<file path="config.mk">
export PLATFORM = asap7
export DESIGN_NAME = wave_detect
export DESIGN_NICKNAME = d
export VERILOG_FILES = /design/src/rtl/wave_pkg.sv /design/src/rtl/wave_win_stats.sv /design/src/rtl/wave_detect.sv
export SDC_FILE = /design/constraint.sdc
export NUM_CORES = 1
export LEC_CHECK = 0
export ABC_AREA = 1
export CORE_MARGIN = 1
export CORE_UTILIZATION = 30
export CORNER = BC
export CTS_BUF_LIST = BUFx8_ASAP7_75t_R BUFx16f_ASAP7_75t_R
export DETAILED_ROUTE_END_ITERATION = 7
export DONT_BUFFER_PORTS = 1
export HOLD_SLACK_MARGIN = 5.0
export SLEW_MARGIN = 25
export SYNTH_ARGS = -nofsm -noshare
export SYNTH_HDL_FRONTEND = slang
export SYNTH_SLANG_ARGS = --single-unit
export TNS_END_PERCENT = 1
</file>
<file path="constraint.sdc">
# times in ps, capacitances in fF
create_clock -name clk -period 760 [get_ports clk]
set_input_delay 76 -clock clk [delete_from_list [all_inputs] [get_ports clk]]
set_output_delay 76 -clock clk [all_outputs]
set_load 5 [all_outputs]
</file>
<file path="src/rtl/wave_pkg.sv">
// Shared types and helpers for the wave_detect waveform classifier:
// wave type codes, delta classes, lock FSM states and window judgement.
package wave_pkg;

  localparam logic [1:0] WT_SQUARE = 2'b00;
  localparam logic [1:0] WT_SAW    = 2'b01;
  localparam logic [1:0] WT_TRI    = 2'b10;
  localparam logic [1:0] WT_UNK    = 2'b11;

  typedef enum logic [2:0] {
    DC_ZERO = 3'd0,
    DC_UP1  = 3'd1,
    DC_DN1  = 3'd2,
    DC_JUP  = 3'd3,
    DC_JDN  = 3'd4
  } delta_cls_e;

  typedef enum logic {
    ST_UNLOCKED = 1'b0,
    ST_LOCKED   = 1'b1
  } lock_state_e;

  // Samples are unsigned 5-bit, so the step always fits a 6-bit signed value.
  function automatic delta_cls_e classify(input logic [4:0] cur, input logic [4:0] prv);
    logic signed [5:0] d;
    delta_cls_e        c;
    d = $signed({1'b0, cur}) - $signed({1'b0, prv});
    if (d == 6'sd0)       c = DC_ZERO;
    else if (d == 6'sd1)  c = DC_UP1;
    else if (d == -6'sd1) c = DC_DN1;
    else if (d > 6'sd1)   c = DC_JUP;
    else                  c = DC_JDN;
    return c;
  endfunction

  function automatic logic [7:0] sat_inc(input logic [7:0] c, input logic en);
    return (en && (c != 8'hFF)) ? c + 8'd1 : c;
  endfunction

  function automatic logic [1:0] judge(input logic [7:0] up1, input logic [7:0] dn1,
                                       input logic [7:0] jup, input logic [7:0] jdn);
    logic [1:0] v;
    if ((up1 != 8'd0) && (dn1 != 8'd0) && (jup == 8'd0) && (jdn == 8'd0))      v = WT_TRI;
    else if ((up1 != 8'd0) && (jdn != 8'd0) && (dn1 == 8'd0) && (jup == 8'd0)) v = WT_SAW;
    else if ((jup != 8'd0) && (jdn != 8'd0) && (up1 == 8'd0) && (dn1 == 8'd0)) v = WT_SQUARE;
    else                                                                       v = WT_UNK;
    return v;
  endfunction

endpackage

</file>
<file path="src/rtl/wave_win_stats.sv">
// Delta classifier and windowed class statistics. Emits the registered delta
// class every cycle and a one-cycle window-end strobe with the window verdict.
module wave_win_stats
  import wave_pkg::*;
#(
  parameter int WIN = 64
) (
  input  logic       clk,
  input  logic       rst_n,
  input  logic [4:0] i_wave,
  output logic       o_dvalid,
  output delta_cls_e o_cls,
  output logic       o_win_end,
  output logic [1:0] o_verdict
);

  logic       r_primed;
  logic [4:0] r_prev;
  logic [7:0] r_wcnt;
  logic [7:0] r_zero, r_up1, r_dn1, r_jup, r_jdn;
  logic       r_dvalid;
  delta_cls_e r_cls;
  logic       r_win_end;
  logic [1:0] r_verdict;

  delta_cls_e w_cls;
  logic [7:0] w_zero_n, w_up1_n, w_dn1_n, w_jup_n, w_jdn_n;
  logic       w_last;

  // The judged window includes the delta that closes it.
  always_comb begin
    w_cls    = classify(i_wave, r_prev);
    w_zero_n = sat_inc(r_zero, w_cls == DC_ZERO);
    w_up1_n  = sat_inc(r_up1,  w_cls == DC_UP1);
    w_dn1_n  = sat_inc(r_dn1,  w_cls == DC_DN1);
    w_jup_n  = sat_inc(r_jup,  w_cls == DC_JUP);
    w_jdn_n  = sat_inc(r_jdn,  w_cls == DC_JDN);
    w_last   = (r_wcnt == 8'(WIN - 1));
  end

  always_ff @(posedge clk) begin
    if (!rst_n) begin
      r_primed  <= 1'b0;
      r_prev    <= 5'd0;
      r_wcnt    <= 8'd0;
      r_zero    <= 8'd0;
      r_up1     <= 8'd0;
      r_dn1     <= 8'd0;
      r_jup     <= 8'd0;
      r_jdn     <= 8'd0;
      r_dvalid  <= 1'b0;
      r_cls     <= DC_ZERO;
      r_win_end <= 1'b0;
      r_verdict <= WT_UNK;
    end else begin
      r_dvalid  <= r_primed;
      r_win_end <= 1'b0;
      r_prev    <= i_wave;
      if (!r_primed) begin
        r_primed <= 1'b1;
      end else begin
        r_cls <= w_cls;
        if (w_last) begin
          r_wcnt    <= 8'd0;
          r_zero    <= 8'd0;
          r_up1     <= 8'd0;
          r_dn1     <= 8'd0;
          r_jup     <= 8'd0;
          r_jdn     <= 8'd0;
          r_win_end <= 1'b1;
          r_verdict <= judge(w_up1_n, w_dn1_n, w_jup_n, w_jdn_n);
        end else begin
          r_wcnt <= r_wcnt + 8'd1;
          r_zero <= w_zero_n;
          r_up1  <= w_up1_n;
          r_dn1  <= w_dn1_n;
          r_jup  <= w_jup_n;
          r_jdn  <= w_jdn_n;
        end
      end
    end
  end

  assign o_dvalid  = r_dvalid;
  assign o_cls     = r_cls;
  assign o_win_end = r_win_end;
  assign o_verdict = r_verdict;

endmodule

</file>
<file path="src/rtl/wave_detect.sv">
// Waveform classifier top: lock FSM over window verdicts and period
// measurement from falling jumps and valleys of the sample stream.
module wave_detect
  import wave_pkg::*;
#(
  parameter int WIN     = 64,
  parameter int CONFIRM = 2
) (
  input  logic        clk,
  input  logic        rst_n,
  input  logic [4:0]  wave,
  output logic [1:0]  wave_type,
  output logic        locked,
  output logic        type_chg,
  output logic [7:0]  period,
  output logic        period_valid,
  output lock_state_e o_dbg_state
);

  logic       w_dvalid;
  delta_cls_e w_cls;
  logic       w_win_end;
  logic [1:0] w_verdict;

  wave_win_stats #(.WIN(WIN)) u_stats (
    .clk       (clk),
    .rst_n     (rst_n),
    .i_wave    (wave),
    .o_dvalid  (w_dvalid),
    .o_cls     (w_cls),
    .o_win_end (w_win_end),
    .o_verdict (w_verdict)
  );

  lock_state_e r_state, w_state_n;
  logic [1:0]  r_cand, w_cand_n;
  logic [2:0]  r_agree, w_agree_n;
  logic [1:0]  r_wave_type, w_type_n;
  logic        r_type_chg, w_chg_n;

  always_ff @(posedge clk) begin
    if (!rst_n) begin
      r_state     <= ST_UNLOCKED;
      r_cand      <= WT_UNK;
      r_agree     <= 3'd0;
      r_wave_type <= WT_UNK;
      r_type_chg  <= 1'b0;
    end else begin
      r_state     <= w_state_n;
      r_cand      <= w_cand_n;
      r_agree     <= w_agree_n;
      r_wave_type <= w_type_n;
      r_type_chg  <= w_chg_n;
    end
  end

  // Leaving LOCKED reuses the unlocked candidate rules on the same verdict.
  always_comb begin
    w_state_n = r_state;
    w_cand_n  = r_cand;
    w_agree_n = r_agree;
    w_type_n  = r_wave_type;
    w_chg_n   = 1'b0;
    if (w_win_end && !((r_state == ST_LOCKED) && (w_verdict == r_wave_type))) begin
      w_state_n = ST_UNLOCKED;
      if (w_verdict == WT_UNK) begin
        w_agree_n = 3'd0;
      end else begin
        if (w_verdict == r_cand) begin
          w_agree_n = r_agree + 3'd1;
        end else begin
          w_cand_n  = w_verdict;
          w_agree_n = 3'd1;
        end
        if (w_agree_n == 3'(CONFIRM)) begin
          w_state_n = ST_LOCKED;
          w_type_n  = w_cand_n;
          w_chg_n   = (w_cand_n != r_wave_type);
        end
      end
    end
  end

  logic       r_last_dn1;
  logic       r_seen;
  logic [7:0] r_pcnt;
  logic [7:0] r_period;
  logic       r_pvalid;
  logic       w_event;

  assign w_event = w_dvalid && ((w_cls == DC_JDN) || ((w_cls == DC_UP1) && r_last_dn1));

  // r_pcnt holds deltas since the last event, excluding the current one.
  always_ff @(posedge clk) begin
    if (!rst_n) begin
      r_last_dn1 <= 1'b0;
      r_seen     <= 1'b0;
      r_pcnt     <= 8'd0;
      r_period   <= 8'd0;
      r_pvalid   <= 1'b0;
    end else if (w_dvalid) begin
      if (w_cls != DC_ZERO) r_last_dn1 <= (w_cls == DC_DN1);
      if (w_event) begin
        r_pcnt <= 8'd0;
        r_seen <= 1'b1;
        if (r_seen) begin
          r_period <= (r_pcnt == 8'hFF) ? 8'hFF : r_pcnt + 8'd1;
          r_pvalid <= 1'b1;
        end
      end else if (r_pcnt != 8'hFF) begin
        r_pcnt <= r_pcnt + 8'd1;
      end else if (r_seen) begin
        r_period <= 8'hFF;
      end
    end
  end

  assign wave_type    = r_wave_type;
  assign locked       = (r_state == ST_LOCKED);
  assign type_chg     = r_type_chg;
  assign period       = r_period;
  assign period_valid = r_pvalid;
  assign o_dbg_state  = r_state;

endmodule

</file>
==> results.md, run 1 <==
- Status: complete, no violations
- Syn_area_per_cell: 0.120 µm²
- Critical path type: reg2reg
- Wire per inst: around 1.6 µm
- Grt total ovfl: 0
- PortBufs: 0
- CP peak stage delay: about 100 ps
- DRT Pass-1 Iters: 4
- Net Switching: 0.112 mW
- Tightest Pin Transition: 165 ps
- Worst reg2reg path depth: 6
- Max-slew violation count: 0
- Int Power: 0.263 mW
- WP data required: 797 ps
- Power share of the clock group: ~36%
- Worst Path Buf+Inv: 2
- Seq cells post-synth: slightly above 80
- Cell count after synthesis: 637
- Row count: 58
- Final worst clock skew: 3.13 ps
- Wirelength, routed: 1230 µm
- Yosys warnings: 1
- Worst setup SP type: flop
- Postcts setup bufs: 0
- Global-route wire length before repair: 2060 µm
- Layout Cells excl Fill: 750
- Width of the die: 18.0 µm
- WHS: between 20 and 30 ps
- Leakage: just over 50 nW
- CTS H-tree lvls: 3
- Largest net degree at the start of global routing: approximately 60
- Share of cells above drive strength 1: between 20% and 30%
- Synth top cells by count: INVx1, DFFHQNx1, NOR2x1, AND2x2, NAND2x1
- Top_reg_cell synth: DFFHQNx1
- Total GRT Usage: 4.85%
- Vias/cell: 6.38
- Core box area: 249 µm²
- Max capacitance violation total: 0
- I/O pin total: 21
- Cell with the most instances after synthesis: INVx1
- Setup WS pre-CTS: 385 ps
- Vias post-DR: 4784
- Syn nets: 645
- Hold Crit Depth: 0
- RSZ-0062 raised after global routing: false
- Iteration-0 DRC Markers: approximately 130
- CP max-delay cell: INVx1
- Power share of the combinational group: 18.5%
- Clock root cell: BUFx8
- # diodes: 0
- Share of the yosys chip area belonging to registers: a little under a third
- # setup viols final: 0
- Vias in the first global route: 4445
- Data arrival time of the critical path: 401 ps
- Hold Fails Final Rpt: 0
- Die Ht: between 15 and 20 µm
- Worst-Skew Late Latency: 43 ps
- Starting Density: 30.8%
- Post-CTS resize count: 0
- Yosys top cell by area: DFFHQNx1
- Synth Cell Area: 76.7 µm²
- DP Wirelength: 914 µm
- Period minus WS final: 364 ps
- VDD IR-drop max: 2.02 mV
- DRC errors left: 0
- Final worst slack: 396 ps
- Switching Fraction: 29.9%
- Worst-path fanout max: 26
- Hold/Removal Path Class: in2reg
- Post-synthesis cell type count: 38
- Post-synth top area share: 30.8%
- Post-DRT Antenna Nets: 0
- Hold buffer count at cts: 0
- Routability Congestion: ~0.53
- Die area: 324 µm²
- Power density cells: 4630 nW/µm²
- Worst slew margin: around half
- Peak Freq: 2750 MHz
- Critical path's top delay family: buffers and inverters
- Area Growth Syn to Fin: 5.74%
- CTS sink count: about 80
- Critical path depth: 6
- # nets final: 638
- Critical path cell sequence: INVx1 > AND2x2 > INVx1 > NOR2x1 > AO21x1 > AND2x2
- Final Cycle Share: about 48%
- CTS tree: built
- Seq pwr share: 45.7%
- Setup TNS: 0 ps
- Post-synth ARST share: 0%
- Main area contributors after synthesis: DFFHQNx1, NOR2x1, AND2x2
- CTS Buf Count: 9
- Maximum root-to-sink buffer count: 2
- Reg clk slew, reported paths: 13 ps
- Worst setup EP type: flop
- Dpl cells: 735
final timing paths:
check,start,to,slack [ps]
min,rst_n,u_stats.r_primed$_DFF_P_,28
min reg2reg,r_cand[1]$_SDFFE_PN1P_,r_cand[1]$_SDFFE_PN1P_,36
max reg2reg,u_stats.r_primed$_DFF_P_,u_stats.r_jup[6]$_SDFFE_PN0P_,396
max,u_stats.r_primed$_DFF_P_,u_stats.r_jup[6]$_SDFFE_PN0P_,396
flip-flops by register name (all words and copies together), names as in the netlist, 2 cells and up:
| signal | flops |
|---|---|
| u_stats.o_cls | 3 |
| r_cand | 2 |
| u_stats.r_dn1 | 8 |
| u_stats.r_wcnt | 8 |
| u_stats.r_up1 | 8 |
| period | 8 |
| wave_type | 2 |
| u_stats.r_prev | 5 |
| r_agree | 3 |
| u_stats.r_jdn | 8 |
| u_stats.r_jup | 8 |
| r_pcnt | 8 |
| u_stats.o_verdict | 2 |
power groups by stage:
stage	sequential (mW)	clock, mW	combinational [mW]
final	0.172	0.134	0.0694
after global routing	0.172	0.142	0.0729
after CTS	0.172	0.137	0.0699
after detailed placement	0.177	0	0.0698
after global placement	0.177	0	0.0697
after floorplan	0.175	0	0.0684
cell families after synthesis:
family                     count (synthesis)  share of synthesized area, %
AOI/OAI and AO/OA                        140                          20.7
xor gates and xnor gates                  33                          6.92
adders and majority gates                  2                         0.437
buffers and inverters                    128                          8.15
DFF                                       81                          30.8
and+or+nand+nor                          253                          33.0
per-stage QoR:
| stage | cell area (µm²) | power, mW | utilization [%] |
|---|---|---|---|
| floorplan | 76.7 | 0.244 | - |
| global placement | 78.8 | 0.247 | 31.6 |
| detailed placement | 78.8 | 0.247 | 31.6 |
| CTS | 81.1 | 0.379 | 32.5 |
| global route | 81.1 | 0.387 | 32.5 |
| finish | 81.1 | 0.375 | 32.5 |
final cells by class:
cell class	instances	area, µm²
clock inverters	5	0.452
well taps	116	3.38
fillers	1142	168
clock buffers	10	1.90
flip-flops and latches	81	23.6
inverters	110	4.93
multi-input cells	428	46.9
metal layers:
layer | up-vias | wire, µm | track usage (%)
M7 | - | 0 | 0
M6 | 0 | 0 | 0
M5 | 0 | 21 | 1.16
M4 | 21 | 62 | 1.57
M3 | 108 | 597 | 9.64
M2 | 2619 | 550 | 11.3
M1 | 2036 | - | -
placed cells by master (no fill, tap or decap), types with 2 or more instances in the layout:
cell type    n
AO22x1       8
OR2x2        3
NAND3x1      9
OAI22x1      4
XNOR2x2      4
AND2x2      54
AOI21x1     27
BUFx8        9
INVx1      106
AND3x1      18
OR5x1        3
NAND3x2      3
XOR2x2      28
DFFHQNx1    81
INVx2        4
OA21x2      16
OA211x2     19
NAND2x1     48
AND4x1       2
NOR3x1       9
OAI21x1     32
NOR2x1      76
OR4x1       13
INVx6        2
NAND2x2      6
INVx4        2
AO32x1       8
AO21x1      23
NOR2x2       6
Note: power is estimated with default switching activity, not from simulation.
==> inputs of run 2 (changes only) <==
clock period = 350 ps   (was 760 ps; I/O delays follow)
==> results.md, run 2 (synthesis results as in run 1) <==
- Status: complete, no violations
- Most common cell after layout, fill and taps aside: INVx1
- Final Cycle Share: 93.4%
- Core box area: 249 µm²
- VDD IR-drop max: 3.15 mV
- Starting Density: 30.8%
- Area Growth Syn to Fin: 6.78%
- Total GRT Usage: just over 5%
- Final Core Density: approximately a third
- Vias/cell: 6.37
- Vias in the first global route: 4596
- Maximum root-to-sink buffer count: 2
- Hold_sp: wave[0]
- Commonest cells after routing, fill and taps aside: INVx1, DFFHQNx1, NOR2x1
- Max capacitance violation total: 0
- Hold path endpoint: u_stats.r_prev[0]$_SDFF_PN0_
- Leakage: 52.2 nW
- DP Wirelength: 918 µm
- Critical path type: reg2reg
- Worst setup EP type: flop
- RSZ-0062 raised after global routing: false
- Worst-Skew Late Latency: 42 ps
- Period minus WS final: 327 ps
- Critical path cell sequence: OR2x2 > FAx1 > INVx1 > NAND2x1 > AOI21x1 > NAND2x1 > AOI21x1 > AOI21x1 > NAND2x2 > NOR2x1 > NOR2x1 > NOR2x1 > NAND2x1 > NOR2x1 > NOR2x2 > NAND2x1 > OAI21x1 > OAI21x1
- # setup viols final: 0
- Worst slew margin: between 50% and 60%
- Critical path's top delay family: simple AND/OR/NAND/NOR gates
- Final worst clock skew: ~2.4 ps
- Largest net degree at the start of global routing: 47
- CTS tree: built
- CP peak stage delay: 39 ps
- R2r setup slk: 23 ps
- Clock root cell: BUFx8
- # diodes: 0
- Worst r2r src: u_stats.r_prev[0]$_SDFF_PN0_
- Worst-path fanout max: 8
- WHS: between 15 and 20 ps
- Die area: 324 µm²
- Hold Crit Depth: 3
- Global-route wire length before repair: 2140 µm
- Worst reg2reg path endpoint: u_stats.o_verdict[0]$_SDFFE_PN1P_
- PortBufs: 0
- Width of the die: between 15 and 20 µm
- DRC errors left: 0
- Worst reg2reg path depth: 18
- Vias post-DR: a little under 5000
- Tightest Pin Transition: 133 ps
- Critical path depth: 18
- Row count: 58
- Share of cells above drive strength 1: 27.1%
- Setup TNS: 0 ps
- Data arrival time of the critical path: 360 ps
- Wirelength, routed: about 1300 µm
- Worst Path Buf+Inv: 1
- Grt total ovfl: 0
- # nets final: 653
- CP max-delay cell: DFFHQNx1
- CTS sink count: between 80 and 90
- DRT Pass-1 Iters: 4
- Peak Freq: 3060 MHz
- CTS H-tree lvls: 3
- Hold/Removal Path Class: in2reg
- Power density cells: 9660 nW/µm²
- Worst setup SP type: flop
- WP data required: 383 ps
- Max-slew violation count: 0
- Hold Fails Final Rpt: 0
- Routability Congestion: between 0.5 and 0.6
- I/O pin total: 21
- CTS Buf Count: 9
- Iteration-0 DRC Markers: between 80 and 90
- Filler cell count in the final layout: ~1200
- Post-DRT Antenna Nets: 0
- Wire per inst: between 1.5 and 2 µm
- Reg clk slew, reported paths: 13 ps
- Die Ht: roughly 18 µm
-- run 2: cell count changes in the layout (fill, tap and decap cells not counted) --
cell	previous run	this run
INVx5	1	2
INVx3	0	1
BUFx16f	1	0
INVx6	2	0
BUFx2	0	12
BUFx3	0	3
INVx1	106	107
-- run 2: worst max path at each step --
stage / end / slack, ps / startpoint
final: u_stats.o_verdict[0]$_SDFFE_PN1P_ / 23 / u_stats.r_prev[0]$_SDFF_PN0_
after global routing: u_stats.o_verdict[1]$_SDFFE_PN1P_ / 3 / u_stats.r_prev[0]$_SDFF_PN0_
after CTS: u_stats.o_verdict[0]$_SDFFE_PN1P_ / 22 / u_stats.r_prev[0]$_SDFF_PN0_
after detailed placement: u_stats.o_verdict[0]$_SDFFE_PN1P_ / 21 / u_stats.r_prev[0]$_SDFF_PN0_
after global placement: u_stats.o_verdict[1]$_SDFFE_PN1P_ / 25 / u_stats.r_prev[0]$_SDFF_PN0_
after floorplan: u_stats.o_verdict[0]$_SDFFE_PN1P_ / 23 / u_stats.r_prev[0]$_SDFF_PN0_
-- run 2: per-stage QoR --
step / area, µm² / power (mW) / worst slack, ps / std cells
6_report: 81.9 / 0.792 / 23.2 / 765
3_3_place_gp: 79.1 / 0.537 / 24.5 / 738
5_1_grt: 81.9 / 0.815 / 3.11 / 765
3_5_place_dp: 79.1 / 0.537 / 20.9 / 738
2_1_floorplan: 76.7 / 0.529 / 23.2 / 637
4_1_cts: 81.9 / 0.797 / 22.2 / 765
-- run 2: metal layers --
metal	wire length, µm	GRT usage [%]	vias to the layer above	share of wire, %
M1	-	-	2067	-
M2	560	11.6	2670	44
M3	632	10.2	119	49
M4	69	1.60	18	5.4
M5	21	1.27	0	1.6
M6	0	0	0	0
M7	0	0	-	0
-- run 2: where the power goes --
part / leakage, nW / switching, mW / total (mW) / internal (mW)
clock network: 1.66 / 0.135 / 0.260 / 0.125
registers: 13.0 / 0.0104 / 0.371 / 0.361
logic: 37.5 / 0.0981 / 0.161 / 0.0628
-- run 2: area by class of cell --
type | count | area [µm²] | share of cell area (%)
multi-input cells | 428 | 46.9 | 57.2
flip-flops and latches | 81 | 23.6 | 28.8
well taps | 116 | 3.38 | 4.13
repair buffers | 15 | 1.14 | 1.39
inverters | 110 | 4.93 | 6.01
clock inverters | 6 | 0.437 | 0.534
clock buffers | 9 | 1.57 | 1.92
-- run 2: tightest hold or removal path, stage by stage --
cell    delay (ps)
BUFx2           10
AND2x2          13
BUFx2           12
-- run 2: repair_timing --
action                                  in CTS  in global routing
setup buffers                                0                  0
endpoints found under the hold margin       46                  0
gates resized for setup                      0                  0
endpoints found under the setup margin       0                  0
hold buffers                                12                  0
